**src/rtl/led_pkg.sv**
```systemverilog
// Shared types for the LED matrix scanner: frame storage layout and scan FSM states.
package led_pkg;

  localparam int NUM_ROWS = 16;

  typedef logic [NUM_ROWS-1:0][15:0] frame_t;

  typedef enum logic [1:0] {
    IDLE,
    LOAD,
    SCAN,
    BLANK
  } scan_state_t;

endpackage

```
**src/rtl/led_matrix_scanner_row_timer.sv**
```systemverilog
// Row dwell timer: 16-bit counter that loads zero on clear and raises tc when it reaches term.
module row_timer (
  input  logic        Clock,
  input  logic        RST,
  input  logic        clear,
  input  logic        en,
  input  logic [15:0] term,
  output logic        tc
);

  logic [15:0] count;

  // Holds at the terminal value so tc cannot be overrun if the owner is late to clear it.
  always_ff @(posedge Clock) begin
    if (RST) begin
      count <= '0;
    end else if (clear) begin
      count <= '0;
    end else if (en && !tc) begin
      count <= count + 16'd1;
    end
  end

  assign tc = (count == term);

endmodule

```
**src/rtl/led_matrix_scanner.sv**
```systemverilog
// Double-buffered 16x16 red/green LED matrix row scanner.
// Define LED_GHOST_BLANK_EN to insert BLANK_CYCLES all-off cycles after every lit row.
module led_matrix_scanner
  import led_pkg::*;
#(
  parameter int DWELL_CYCLES = 3125,
  parameter int BLANK_CYCLES = 64
) (
  input  logic        Clock,
  input  logic        RST,
  input  logic        enable,
  input  frame_t      red_frame,
  input  frame_t      green_frame,
  output logic [15:0] row_sel_n,
  output logic [15:0] red_col,
  output logic [15:0] green_col,
  output logic        frame_tick
);

  scan_state_t state;
  logic [3:0]  row;
  logic [3:0]  next_row;
  frame_t      shadow_red;
  frame_t      shadow_green;
  logic        row_done;
  logic        timer_clear;
  logic        timer_en;
  logic [15:0] timer_term;

  assign next_row    = row + 4'd1;
  assign timer_en    = (state == SCAN) || (state == BLANK);
  assign timer_clear = !timer_en || row_done;
  assign timer_term  = (state == BLANK) ? 16'(BLANK_CYCLES - 1) : 16'(DWELL_CYCLES - 1);

  row_timer u_row_timer (
    .Clock (Clock),
    .RST   (RST),
    .clear (timer_clear),
    .en    (timer_en),
    .term  (timer_term),
    .tc    (row_done)
  );

  // Row 0 is driven straight from the inputs at LOAD because the shadow copy lands on the same edge.
  always_ff @(posedge Clock) begin
    if (RST) begin
      state        <= IDLE;
      row          <= '0;
      shadow_red   <= '0;
      shadow_green <= '0;
      row_sel_n    <= 16'hFFFF;
      red_col      <= '0;
      green_col    <= '0;
      frame_tick   <= 1'b0;
    end else begin
      frame_tick <= 1'b0;
      case (state)
        IDLE: begin
          row_sel_n <= 16'hFFFF;
          red_col   <= '0;
          green_col <= '0;
          if (enable) state <= LOAD;
        end
        LOAD: begin
          shadow_red   <= red_frame;
          shadow_green <= green_frame;
          frame_tick   <= 1'b1;
          row          <= '0;
          state        <= SCAN;
          row_sel_n    <= ~16'h0001;
          red_col      <= red_frame[0];
          green_col    <= green_frame[0];
        end
        SCAN: begin
          if (row_done) begin
            if (!enable) begin
              state     <= IDLE;
              row_sel_n <= 16'hFFFF;
              red_col   <= '0;
              green_col <= '0;
`ifdef LED_GHOST_BLANK_EN
            end else begin
              state     <= BLANK;
              row_sel_n <= 16'hFFFF;
              red_col   <= '0;
              green_col <= '0;
            end
`else
            end else if (row != 4'(NUM_ROWS - 1)) begin
              row       <= next_row;
              row_sel_n <= ~(16'h0001 << next_row);
              red_col   <= shadow_red[next_row];
              green_col <= shadow_green[next_row];
            end else begin
              state     <= LOAD;
              row_sel_n <= 16'hFFFF;
              red_col   <= '0;
              green_col <= '0;
            end
`endif
          end
        end
`ifdef LED_GHOST_BLANK_EN
        BLANK: begin
          if (row_done) begin
            if (row != 4'(NUM_ROWS - 1)) begin
              state     <= SCAN;
              row       <= next_row;
              row_sel_n <= ~(16'h0001 << next_row);
              red_col   <= shadow_red[next_row];
              green_col <= shadow_green[next_row];
            end else begin
              state <= LOAD;
            end
          end
        end
`endif
        default: begin
          state     <= IDLE;
          row_sel_n <= 16'hFFFF;
          red_col   <= '0;
          green_col <= '0;
        end
      endcase
    end
  end

endmodule
```
**config.mk**
```make
export PLATFORM = asap7
export DESIGN_NAME = led_matrix_scanner
export DESIGN_NICKNAME = d
export VERILOG_FILES = /design/src/rtl/led_pkg.sv /design/src/rtl/led_matrix_scanner_row_timer.sv /design/src/rtl/led_matrix_scanner.sv
export SDC_FILE = /design/constraint.sdc
export NUM_CORES = 1
export LEC_CHECK = 0
export BUFFER_PORTS_ARGS = -buffer_cell BUFx2_ASAP7_75t_R
export CAP_MARGIN = 40
export CORE_MARGIN = 1
export CORE_UTILIZATION = 57
export CORNER = TC
export DETAILED_ROUTE_END_ITERATION = 8
export PLACE_DENSITY = 0.82
export SYNTH_ARGS = -nofsm -noshare
export SYNTH_HDL_FRONTEND = slang
export SYNTH_SLANG_ARGS = --single-unit
```
**constraint.sdc**
```tcl
# times in ps, capacitances in fF
create_clock -name Clock -period 360 [get_ports Clock]
set_clock_uncertainty 15 [all_clocks]
set_input_delay 54 -clock Clock [delete_from_list [all_inputs] [get_ports Clock]]
set_output_delay 54 -clock Clock [all_outputs]
set_load 1 [all_outputs]
```
==> implementation parameters, run 1 <==
Parameter                              Value

Run status
  Violated checks ... max-slew violations, negative setup slack
  Status ... finished, violations left

GRT
  GRT Util Overall ... 0.183
  Remaining Overflow, GRT ... 0
  Largest net degree at the start of global routing ... roughly 160
  Vias in the first global route ... between 30000 and 40000
  Global-route wire length before repair ... 18600 microns

Clock network
  Clock root cell ... BUFx8_ASAP7_75t_R
  Number of buffers created by CTS ... 34
  H-tree Lvls ... 2
  Count of clock tree sinks ... 581
  Clock tree from TritonCTS ... done
  Clock slew at reported path FFs ... 17 ps
  Insertion delay of the later-clocked pin in the worst-skew pair ... 97 ps
  Longest Clk Path Bufs ... 3

Final layout
  Layout Utilization ... 0.726
  FF+latch area ... 170 sq um
  Total number of nets in the final design ... 4663
  Fraction of layout instances using a drive strength above 1 ... 0.557
  Synth-to-Final Area Change ... 26.3%
  Area of the multi-input gates ... around 190 sq um
  Number of filler cells placed in the layout ... 2844
  Antenna cell count ... 0
  Final std cell area, no fill ... 501 sq um

Worst setup path
  Worst-path cell chain ... BUFx12f, OR3x1, OA211x2
  Depth of the critical timing path with buffers and inverters included ... 3
  Biggest cell delay along the critical path ... approximately 90 ps
  Crit path buf inv count ... 1
  Crit Path Category ... flip-flop to flip-flop
  Worst EP arrival ... approximately 480 ps
  Count of cells along the worst register-to-register path ... 3
  Critical path required time ... 428 ps
  Startpoint type of the worst setup path ... flip-flop
  Worst reg-to-reg setup slack ... -55 ps
  Kind of capture point of the worst setup path ... flip-flop
  CP max-delay cell ... OR3x1_ASAP7_75t_R
  Peak fanout along the critical path ... roughly 140
  Cell family with the largest share of critical-path delay ... simple AND/OR/NAND/NOR gates

Route
  Via Count ... 36474
  Routed Antenna Nets ... 0
  Wire length per cell after detailed routing ... roughly 2.9 microns
  Drt pass-1 iters ... 4
  Total Wirelength ... roughly 13000 microns
  Via-per-instance ratio ... about 8.3
  DRC Markers ... 0
  Initial DRC count ... ~1600

STA
  Setup Total Neg Slack ... -2536 ps
  Worst-case hold slack ... roughly 1.9 ps
  Unrepaired setup endpoints after global routing ... no
  Fmax ... ~2.4 GHz
  Worst max-slew margin expressed relative to the limit ... -0.405
  Actual transition at the worst max-transition pin ... roughly 450 ps
  Final critical-path required period ... slightly above 400 ps
  Final worst-path setup slack ... -55.0 ps
  Final hold violation count ... 0
  Final count of pins violating max slew ... 91
  Final setup viols ... 80
  Period Utilization, post-route ... 1.15

Yosys
  Main combinational cell family by area after synthesis ... compound AO/OA/AOI/OAI gates
  Combined area of all synthesized cells ... around 400 sq um
  Netlist cell types ... 29
  Synthesized-area fraction occupied by ao, oa, aoi and oai cells ... 0.278
  Count of yosys warnings during synthesis ... 1
  Ranking of synthesized cells by area ... DFFHQNx1_ASAP7_75t_R, OA211x2_ASAP7_75t_R, NAND2x1_ASAP7_75t_R
  Post-synthesis share of cell area spent on full adders, half adders and majority gates ... 0
  Number of flip-flops and latches in the synthesized netlist ... between 500 and 600
  Area share of the leading cell type in the synthesized netlist ... 0.427
  Ranking of synthesized cells by instance count ... OA211x2_ASAP7_75t_R, DFFHQNx1_ASAP7_75t_R, NAND2x1_ASAP7_75t_R, INVx1_ASAP7_75t_R, BUFx2_ASAP7_75t_R
  Gate count of the mapped netlist ... 3040
  Most numerous cell in the Yosys netlist ... OA211x2_ASAP7_75t_R
  Net count after synthesis ... about 3600
  Sequential cell area fraction in the yosys report ... 0.427
  Cell type with the largest total area after synthesis ... DFFHQNx1_ASAP7_75t_R
  Average size of a mapped cell ... between 0.1 and 0.15 sq um
  Simple-gate area share of the yosys netlist ... 0.198
  Async set-reset flop share out of synthesis ... 0
  Xor/xnor share of the synthesized area ... 0.00243
  Top_reg_cell synth ... DFFHQNx1_ASAP7_75t_R

Place
  GPL Wtd Cong ... between 0.6 and 0.7
  HPWL after DPL ... approximately 8300 microns
  Buffers added on ports ... about 560
  Area after DPL ... between 400 and 500 sq um

Floorplan
  Horizontal die dimension ... between 20 and 30 microns
  Number of top-level pins ... about 560
  Initial standard-cell utilization of the core ... 0.575
  Die Footprint ... a little over 800 sq um
  Height of the die ... ~28 microns
  Rows ... 97
  CORE AREA ... between 600 and 700 sq um

Power
  Power Density ... between 9000 and 10000 mW/mm^2
  Total power after layout ... between 4 and 5 mW
  Reported leakage power ... roughly 480 nW
  Max VDD drop ... around 6.8 mV

Min path
  Tightest Hold Check Type ... primary input to flip-flop
  Count of cells along the worst hold path ... 3

Flow run
  Max-cap check violation count ... 0
state kept, by name, summed over array words and instances, names as in the netlist, 2 cells and up:
name	count
green_col	16
state	2
row_sel_n	16
red_col	16
u_row_timer.count	16
shadow_green	254
row	4
shadow_red	256
final timing paths:
kind / from / endpoint
worst min-delay path: red_frame[112] / shadow_red[112]$_SDFFE_PP0P_
worst max register to register: state[0]$_SDFFE_PP0P_ / shadow_red[114]$_SDFFE_PP0P_
worst min register to register: row_sel_n[0]$_SDFFE_PP1P_ / row_sel_n[0]$_SDFFE_PP1P_
worst max-delay path: state[0]$_SDFFE_PP0P_ / shadow_red[114]$_SDFFE_PP0P_
timing repair:
action                                  in CTS  in global routing
endpoints found under the hold margin      517                 22
hold buffers                               732                 22
resized for setup                            0                 15
setup buffers                                0                  4
endpoints found under the setup margin       0                 57
cell usage in the layout (no fill, tap or decap), drive strengths merged:
cell,count
OR3,274
XOR2,3
NOR2,4
OAI21,1
NAND3,1
AO31,3
AND3,21
OA33,61
CKINVDC,1
XNOR2,3
NAND2,551
OR2,8
AOI22,2
INV,320
OA211,766
OA21,4
OR4,13
AND2,11
OR5,3
AO32,63
OA31,4
DFFHQN,581
AND4,5
AOI21,5
AO21,20
BUF,1445
cell type report:
type / count / share of cell area
multi-input combinational: 1826 / 0.379
sequential: 581 / 0.338
timing repair buffer: 1393 / 0.213
inverter: 312 / 0.0276
clock buffer: 52 / 0.0257
tap: 243 / 0.0141
clock inverter: 9 / 0.00221
through the flow:
step | worst slack (ps) | instances
detailed placement | 11.7 | 3595
finish | -55.0 | 4416
CTS | 4.13 | 4388
global placement | 14.4 | 3595
floorplan | 39.2 | 3040
global route | 0.910 | 4416
layer usage:
metal | GRT usage | vias up | wire, microns
M7 | 0 | - | 0
M6 | 0 | 0 | 0
M5 | 0.0590 | 4 | 708
M4 | 0.0605 | 583 | 2090
M3 | 0.393 | 4089 | 6500
M2 | 0.380 | 18718 | 3560
M1 | - | 13080 | -
where the power goes:
group / total [mW] / switching (mW) / internal (mW)
clock network: 1.46 / 0.701 / 0.755
registers: 2.26 / 0.101 / 2.16
logic: 0.950 / 0.440 / 0.509
worst register-to-register path, stage by stage (launching register included):
cell,delay [ps]
DFFHQNx3_ASAP7_75t_R,85
BUFx12f_ASAP7_75t_R,34
OR3x1_ASAP7_75t_R,229
OA211x2_ASAP7_75t_R,41
cells by family after synthesis:
family | after synthesis
flip-flops | 581
AO/OA/AOI/OAI | 929
XOR/XNOR | 6
AND/OR/NAND/NOR | 891
buffers and inverters | 633
Power figures use the tool's default switching activity.
==> run 2, diff against run 1 <==
Settings changed: PLACE_DENSITY 0.82 to 0.92, REMOVE_ABC_BUFFERS set to 1.
==> run 2 against run 1 <==
  * The run ends with negative hold slack, max-slew violations, negative setup slack unresolved
  * Count of clock-buffer cells in the layout decreased by 5
  * Register-to-register slack improved by 32 ps
  * Fmax grew 8.5%
  * Wire length is 19% higher
  * Design area rose by 7.0%
  * Sequential power barely moved
  * Clock power barely moved
  * Global-route usage decreased by 0.29 points
  * Combinational power grew 17%
  * First-iteration DRC count increased by 14%
  * Non-clock buffer count increased by 493
  * Total power grew 4.0%
  * Critical path type unchanged
==> implementation parameters, run 2 (synthesized netlist as in run 1, its figures left out) <==
Parameter                              Value

Run status
  Status ... finished, violations left
  Violated checks ... negative hold slack, max-slew violations, negative setup slack

Flow run
  Max-cap check violation count ... 0

Worst setup path
  Count of cells along the worst register-to-register path ... 4
  Worst reg2reg path startpoint ... row[0]$_SDFFE_PP0P_
  Crit path buf inv count ... 1
  Worst reg-to-reg setup slack ... -23 ps
  Kind of capture point of the worst setup path ... flip-flop
  CP max-delay cell ... OA211x2_ASAP7_75t_R
  Worst-path cell chain ... BUFx4, OA211x2, OA33x2, AO32x1
  Depth of the critical timing path with buffers and inverters included ... 4
  Crit Path Category ... flip-flop to flip-flop
  Worst R2R End ... green_col[7]$_SDFFE_PP0P_
  Worst EP arrival ... approximately 460 ps
  Peak fanout along the critical path ... 62
  Critical path required time ... ~440 ps
  Biggest cell delay along the critical path ... between 80 and 90 ps
  Startpoint type of the worst setup path ... flip-flop
  Worst setup path start ... row[0]$_SDFFE_PP0P_
  Cell family with the largest share of critical-path delay ... compound AO/OA/AOI/OAI gates
  Capturing element of the worst setup path ... green_col[7]$_SDFFE_PP0P_

Final layout
  Most common cell after layout, fill and taps aside ... BUFx2_ASAP7_75t_R
  Largest register by flop count ... shadow_red
  Largest registers ... shadow_red: 256 flops, shadow_green: 254 flops
  Final Non-Filler Cells ... between 4000 and 5000
  Number of flip-flops in the largest register ... ~260
  Commonest cells after routing, fill and taps aside ... BUFx2_ASAP7_75t_R, OA211x2_ASAP7_75t_R, DFFHQNx1_ASAP7_75t_R
  Antenna cell count ... 0
  Number of filler cells placed in the layout ... between 1500 and 2000
  Synth-to-Final Area Change ... 35.2%
  Total number of nets in the final design ... approximately 5000
  Fraction of layout instances using a drive strength above 1 ... 0.604

STA
  Final count of pins violating max slew ... 22
  Final critical-path required period ... 383 ps
  Actual transition at the worst max-transition pin ... 326 ps
  Setup Total Neg Slack ... -296 ps
  Unrepaired setup endpoints after global routing ... yes
  Worst max-slew margin expressed relative to the limit ... -0.0187
  Final hold violation count ... 3
  Period Utilization, post-route ... 1.06
  Final worst-path setup slack ... -22.7 ps
  Fmax ... 2.61 GHz
  Worst-case hold slack ... -0.795 ps
  Final setup viols ... 44

Route
  M2 routed wirelength after detailed routing ... about 3700 microns
  Via Count ... ~42000
  Wire length on M4 ... 2800 microns
  Drt pass-1 iters ... 6
  Via-per-instance ratio ... 8.55
  Wire length per cell after detailed routing ... 3.12 microns
  Total Wirelength ... 15300 microns
  M3 Wirelength ... between 7000 and 8000 microns
  Routed Antenna Nets ... 0
  Initial DRC count ... about 1800
  DRC Markers ... 0

Power
  Internal power ... around 3.5 mW
  Power Density ... 9050 mW/mm^2
  Switching fraction of total power ... 0.280
  Clock share of power ... 0.306
  Reported leakage power ... 518 nW
  Sequential fraction of design power ... 0.465
  Max VDD drop ... 7.18 mV
  Switching power of the nets ... between 1 and 1.5 mW
  Fraction of power consumed by combinational cells ... 0.228

Clock network
  Clock tree from TritonCTS ... done
  Clock slew at reported path FFs ... about 22 ps
  Longest Clk Path Bufs ... 3
  Count of clock tree sinks ... around 580
  Clock root cell ... BUFx8_ASAP7_75t_R
  Insertion delay of the later-clocked pin in the worst-skew pair ... about 110 ps
  H-tree Lvls ... 1
  Number of setup buffers added after CTS ... 0
  Number of buffers created by CTS ... 31

GRT
  Vias in the first global route ... around 34000
  Largest net degree at the start of global routing ... about 120
  Peak-usage layer in the global routing report ... M3
  Global-route wire length before repair ... approximately 19000 microns
  M3 global-route usage ... 0.382
  Remaining Overflow, GRT ... 0
  GR M4 Demand/Resource ... 0.0567
  GRT Util Overall ... 0.180
  Global-route M2 utilization ... 0.378

Floorplan
  Die Footprint ... roughly 810 sq um
  Initial standard-cell utilization of the core ... 0.575
  CORE AREA ... 690 sq um
  Height of the die ... roughly 28 microns
  Number of top-level pins ... between 500 and 600
  Rows ... 97
  Horizontal die dimension ... roughly 28 microns

Place
  GPL Wtd Cong ... just under 0.6
  Buffers added on ports ... 563
  Post-Place Cells ... roughly 3600
  HPWL after DPL ... a little under 7000 microns

Min path
  Tightest Hold Check Type ... primary input to flip-flop
  Startpoint of the tightest hold check path ... red_frame[69]
[run 2: changes by cell type in the layout (fill, tap and decap cells not counted), moves of 3 or more]
cell,before,now
BUFx16f_ASAP7_75t_R,32,28
BUFx10_ASAP7_75t_R,12,17
AND2x2_ASAP7_75t_R,8,11
BUFx6f_ASAP7_75t_R,31,25
BUFx4f_ASAP7_75t_R,8,5
BUFx8_ASAP7_75t_R,6,3
BUFx2_ASAP7_75t_R,1322,1803
BUFx3_ASAP7_75t_R,31,47
AND2x4_ASAP7_75t_R,3,0
[run 2: worst reg2reg max path: stages (launching register included)]
cell and delay [ps]:
DFFHQNx3_ASAP7_75t_R 85, BUFx4_ASAP7_75t_R 57, OA211x2_ASAP7_75t_R 141, OA33x2_ASAP7_75t_R 41
AO32x1_ASAP7_75t_R 33
[run 2: worst min-delay path by stage]
stage | endpoint | slack, ps | cells after the start
final | shadow_red[69]$_SDFFE_PP0P_ | -0.8 | 4
after global routing | shadow_green[206]$_SDFFE_PP0P_ | -3 | 4
after CTS | shadow_green[50]$_SDFFE_PP0P_ | -35 | 2
after detailed placement | row_sel_n[0]$_SDFFE_PP1P_ | 51 | 2
after global placement | row_sel_n[0]$_SDFFE_PP1P_ | 51 | 2
after floorplan | row[3]$_SDFFE_PP0P_ | 34 | 1
[run 2: metal layers]
metal,share of wire,vias to the layer above
M7,0.00039,-
M6,0.00065,6
M5,0.077,17
M4,0.18,1247
M3,0.50,6096
M2,0.24,20540
M1,-,14060
[run 2: through the flow]
step | utilization | worst slack (ps) | hold slack [ps] | total power, mW | instance area, sq um
CTS | 0.723 | 8.77 | -35.0 | 4.61 | 499
detailed placement | 0.625 | 24.0 | 51.0 | 3.07 | 432
global placement | 0.625 | 28.0 | 50.7 | 3.06 | 432
floorplan | - | -2933 | 33.7 | 3.16 | 373
global route | 0.777 | -17.5 | -2.85 | 4.89 | 536
finish | 0.777 | -22.7 | -0.795 | 4.85 | 536
[run 2: final cells by class]
type | count | area, sq um | share of cell area
clock inverter | 11 | 1.56 | 0.00291
sequential | 581 | 170 | 0.316
timing repair buffer | 1886 | 142 | 0.265
inverter | 312 | 13.8 | 0.0257
multi-input combinational | 1826 | 190 | 0.354
clock buffer | 47 | 12.5 | 0.0234
tap | 243 | 7.09 | 0.0132
[run 2: repair_timing]
action / 4_1_cts / 5_1_grt
hold endpoints to repair: 559 / 314
resized for setup: 0 / 9
hold buffers: 735 / 503
endpoints found under the setup margin: 0 / 40
[run 2: power groups by stage]
| stage | Sequential [mW] | Combinational [mW] | Clock (mW) |
|---|---|---|---|
| after detailed placement | 2.31 | 0.755 | 0 |
| after floorplan | 2.32 | 0.839 | 0 |
| after CTS | 2.25 | 0.920 | 1.45 |
| after global routing | 2.26 | 1.12 | 1.51 |
| after global placement | 2.31 | 0.747 | 0 |
| final | 2.26 | 1.11 | 1.49 |
==> run 3, diff against run 2 <==
Settings changed: ABC_AREA set to 1.
==> run 3 against run 2 <==
  * The run ends with negative setup slack unresolved
  * Sequential share of layout area decreased by 1.7 points
  * Utilization up 5.5 points
  * Worst hold slack better by 4.0 ps
  * Sequential power rose by 42%
  * Combinational power grew to 3.1 times the previous value
  * Critical path type unchanged
  * Critical endpoint is now shadow_red[8]$_SDFFE_PP0P_
  * Highest routed layer unchanged
==> implementation parameters, run 3 <==
Parameter                              Value

Floorplan
  Horizontal die dimension ... roughly 28 microns
  Initial standard-cell utilization of the core ... 0.578
  Number of top-level pins ... ~560
  Rows ... 96
  CORE AREA ... 677 sq um
  Height of the die ... approximately 28 microns
  Die Footprint ... 796 sq um

Yosys
  Post-synthesis share of cell area spent on full adders, half adders and majority gates ... 0
  Most numerous cell in the Yosys netlist ... DFFHQNx1_ASAP7_75t_R
  Top_reg_cell synth ... DFFHQNx1_ASAP7_75t_R
  Simple-gate area share of the yosys netlist ... 0.121
  Average size of a mapped cell ... 0.140 sq um
  Sequential cell area fraction in the yosys report ... 0.431
  Main combinational cell family by area after synthesis ... compound AO/OA/AOI/OAI gates
  Ranking of synthesized cells by instance count ... DFFHQNx1_ASAP7_75t_R, NAND2x1_ASAP7_75t_R, OA211x2_ASAP7_75t_R, OA21x2_ASAP7_75t_R, BUFx2_ASAP7_75t_R
  Gate count of the mapped netlist ... between 2000 and 3000
  Combined area of all synthesized cells ... just under 400 sq um
  Area share of the leading cell type in the synthesized netlist ... 0.431
  Xor/xnor share of the synthesized area ... 0.00205
  Count of yosys warnings during synthesis ... 1
  Netlist cell types ... 33
  Cell type with the largest total area after synthesis ... DFFHQNx1_ASAP7_75t_R
  Ranking of synthesized cells by area ... DFFHQNx1_ASAP7_75t_R, OA211x2_ASAP7_75t_R, NAND2x1_ASAP7_75t_R
  Synthesized-area fraction occupied by ao, oa, aoi and oai cells ... 0.374
  Number of flip-flops and latches in the synthesized netlist ... ~580
  Async set-reset flop share out of synthesis ... 0

Min path
  Count of cells along the worst hold path ... 5
  Tightest Hold Check Type ... primary input to flip-flop

Clock network
  Number of buffers created by CTS ... 31
  Count of clock tree sinks ... around 580
  H-tree Lvls ... 1
  Longest Clk Path Bufs ... 3
  Clock tree from TritonCTS ... done
  Insertion delay of the later-clocked pin in the worst-skew pair ... about 110 ps
  Clock slew at reported path FFs ... approximately 23 ps
  Clock root cell ... BUFx8_ASAP7_75t_R

Final layout
  Fraction of layout instances using a drive strength above 1 ... 0.604
  Number of filler cells placed in the layout ... ~1600
  Largest registers ... shadow_red: 256 flops, shadow_green: 252 flops
  Antenna cell count ... 0
  Number of flip-flops in the largest register ... around 260
  Commonest cells after routing, fill and taps aside ... BUFx2_ASAP7_75t_R, DFFHQNx1_ASAP7_75t_R, NAND2x1_ASAP7_75t_R
  Final Non-Filler Cells ... 5059
  Total number of nets in the final design ... 5308
  Final std cell area, no fill ... between 500 and 600 sq um
  Most common cell after layout, fill and taps aside ... BUFx2_ASAP7_75t_R
  Largest register by flop count ... shadow_red
  Synth-to-Final Area Change ... 43.9%
  Layout Utilization ... 0.832

Route
  DRC Markers ... 0
  Initial DRC count ... roughly 1100
  Routed Antenna Nets ... 0
  Total Wirelength ... 16600 microns
  Drt pass-1 iters ... 5
  Wire length per cell after detailed routing ... about 3.3 microns
  Via Count ... 42068
  Via-per-instance ratio ... just over 8

Worst setup path
  Crit Path Category ... flip-flop to flip-flop
  Biggest cell delay along the critical path ... between 70 and 80 ps
  Count of cells along the worst register-to-register path ... 7
  Peak fanout along the critical path ... slightly above 60
  Worst EP arrival ... 469 ps
  Startpoint type of the worst setup path ... flip-flop
  Critical path required time ... approximately 440 ps
  Kind of capture point of the worst setup path ... flip-flop
  CP max-delay cell ... DFFHQNx2_ASAP7_75t_R
  Worst-path cell chain ... INVx4, NOR2x2, BUFx3, BUFx24, NAND2x1, BUFx2, AOI21x1

Place
  HPWL after DPL ... roughly 7000 microns
  Setup Slack @ Placement ... -16.2 ps
  Post-Place Cells ... approximately 3400
  Buffers added on ports ... around 560
  Area after DPL ... about 430 sq um
  GPL Wtd Cong ... approximately 0.57

STA
  Final critical-path required period ... 394 ps
  Actual transition at the worst max-transition pin ... between 200 and 300 ps
  Final setup viols ... 42
  Worst max-slew margin expressed relative to the limit ... 0.0812
  Final worst-path setup slack ... -33.6 ps
  Fmax ... 2.54 GHz
  Final hold violation count ... 0
  Period Utilization, post-route ... 1.09
  Final count of pins violating max slew ... 0

Power
  Max VDD drop ... slightly below 9 mV
  Total power after layout ... approximately 8.3 mW
  Power Density ... ~15000 mW/mm^2
  Reported leakage power ... about 540 nW

Run status
  Status ... finished, violations left
  Violated checks ... negative setup slack

Flow run
  Max-cap check violation count ... 0

GRT
  Global-route wire length before repair ... approximately 18000 microns
  Largest net degree at the start of global routing ... approximately 120
  Vias in the first global route ... around 32000
  GRT Util Overall ... 0.178
  Remaining Overflow, GRT ... 0
## run 3: per-layer routing
metal | track usage | wire length [microns]
M7 | 0 | 26
M6 | 0 | 8
M5 | 0.0514 | 1440
M4 | 0.0510 | 2820
M3 | 0.385 | 8320
M2 | 0.376 | 4030
## run 3: timing repair
item	in CTS	in global routing
hold endpoints to repair	545	306
gates cloned	0	3
setup buffers	3	4
resized for setup	1	9
hold buffers	704	841
pin swaps	1	2
setup endpoints to repair	9	139
## run 3: final cells by class
class / count / area (sq um) / share of cell area
clock buffers: 52 / 14.9 / 0.0264
inverters: 181 / 8.35 / 0.0148
flip-flops and latches: 579 / 169 / 0.300
clock inverters: 6 / 1.12 / 0.00199
well taps: 241 / 7.03 / 0.0125
repair buffers: 2222 / 168 / 0.299
repair inverters: 2 / 0.175 / 0.000310
multi-input cells: 1776 / 195 / 0.346
## run 3: worst max-delay path: cells and delay by family (launching register included)
family          cells  cell delay, ps
flops               1              75
compound gates      1              15
simple gates        2              80
buf+inv             4             114
## run 3: kinds of logic (layout without fill, tap and decap cells)
| logic type | count (synthesis) | count (layout) |
|---|---|---|
| xor+xnor | 5 | 5 |
| flops | 579 | 579 |
| compound gates | 1243 | 1243 |
| buf+inv | 444 | 2463 |
| simple gates | 528 | 528 |
## run 3: where the power goes
| part | leakage, nW | total, mW | switching, mW | internal (mW) |
|---|---|---|---|---|
| combinational | 384 | 3.39 | 1.75 | 1.64 |
| sequential | 129 | 3.22 | 0.444 | 2.77 |
| clock | 24.3 | 1.64 | 0.752 | 0.893 |
## run 3: worst paths after layout
kind | from | endpoint | slack, ps
worst min register to register | shadow_red[22]$_SDFFE_PP0P_ | shadow_red[22]$_SDFFE_PP0P_ | 42
worst max register to register | state[1]$_SDFFE_PP0P_ | shadow_red[8]$_SDFFE_PP0P_ | -34
worst min-delay path | green_frame[38] | shadow_green[38]$_SDFFE_PP0P_ | 3
worst max-delay path | state[1]$_SDFFE_PP0P_ | shadow_red[8]$_SDFFE_PP0P_ | -34
## run 3: metrics by stage
step	setup TNS (ps)	hold slack, ps
6_report	-543	3.18
5_1_grt	-211	-1.58
4_1_cts	0	-40.7
3_5_place_dp	-77.4	41.2
3_3_place_gp	-38.6	40.8
2_1_floorplan	-841982	33.7
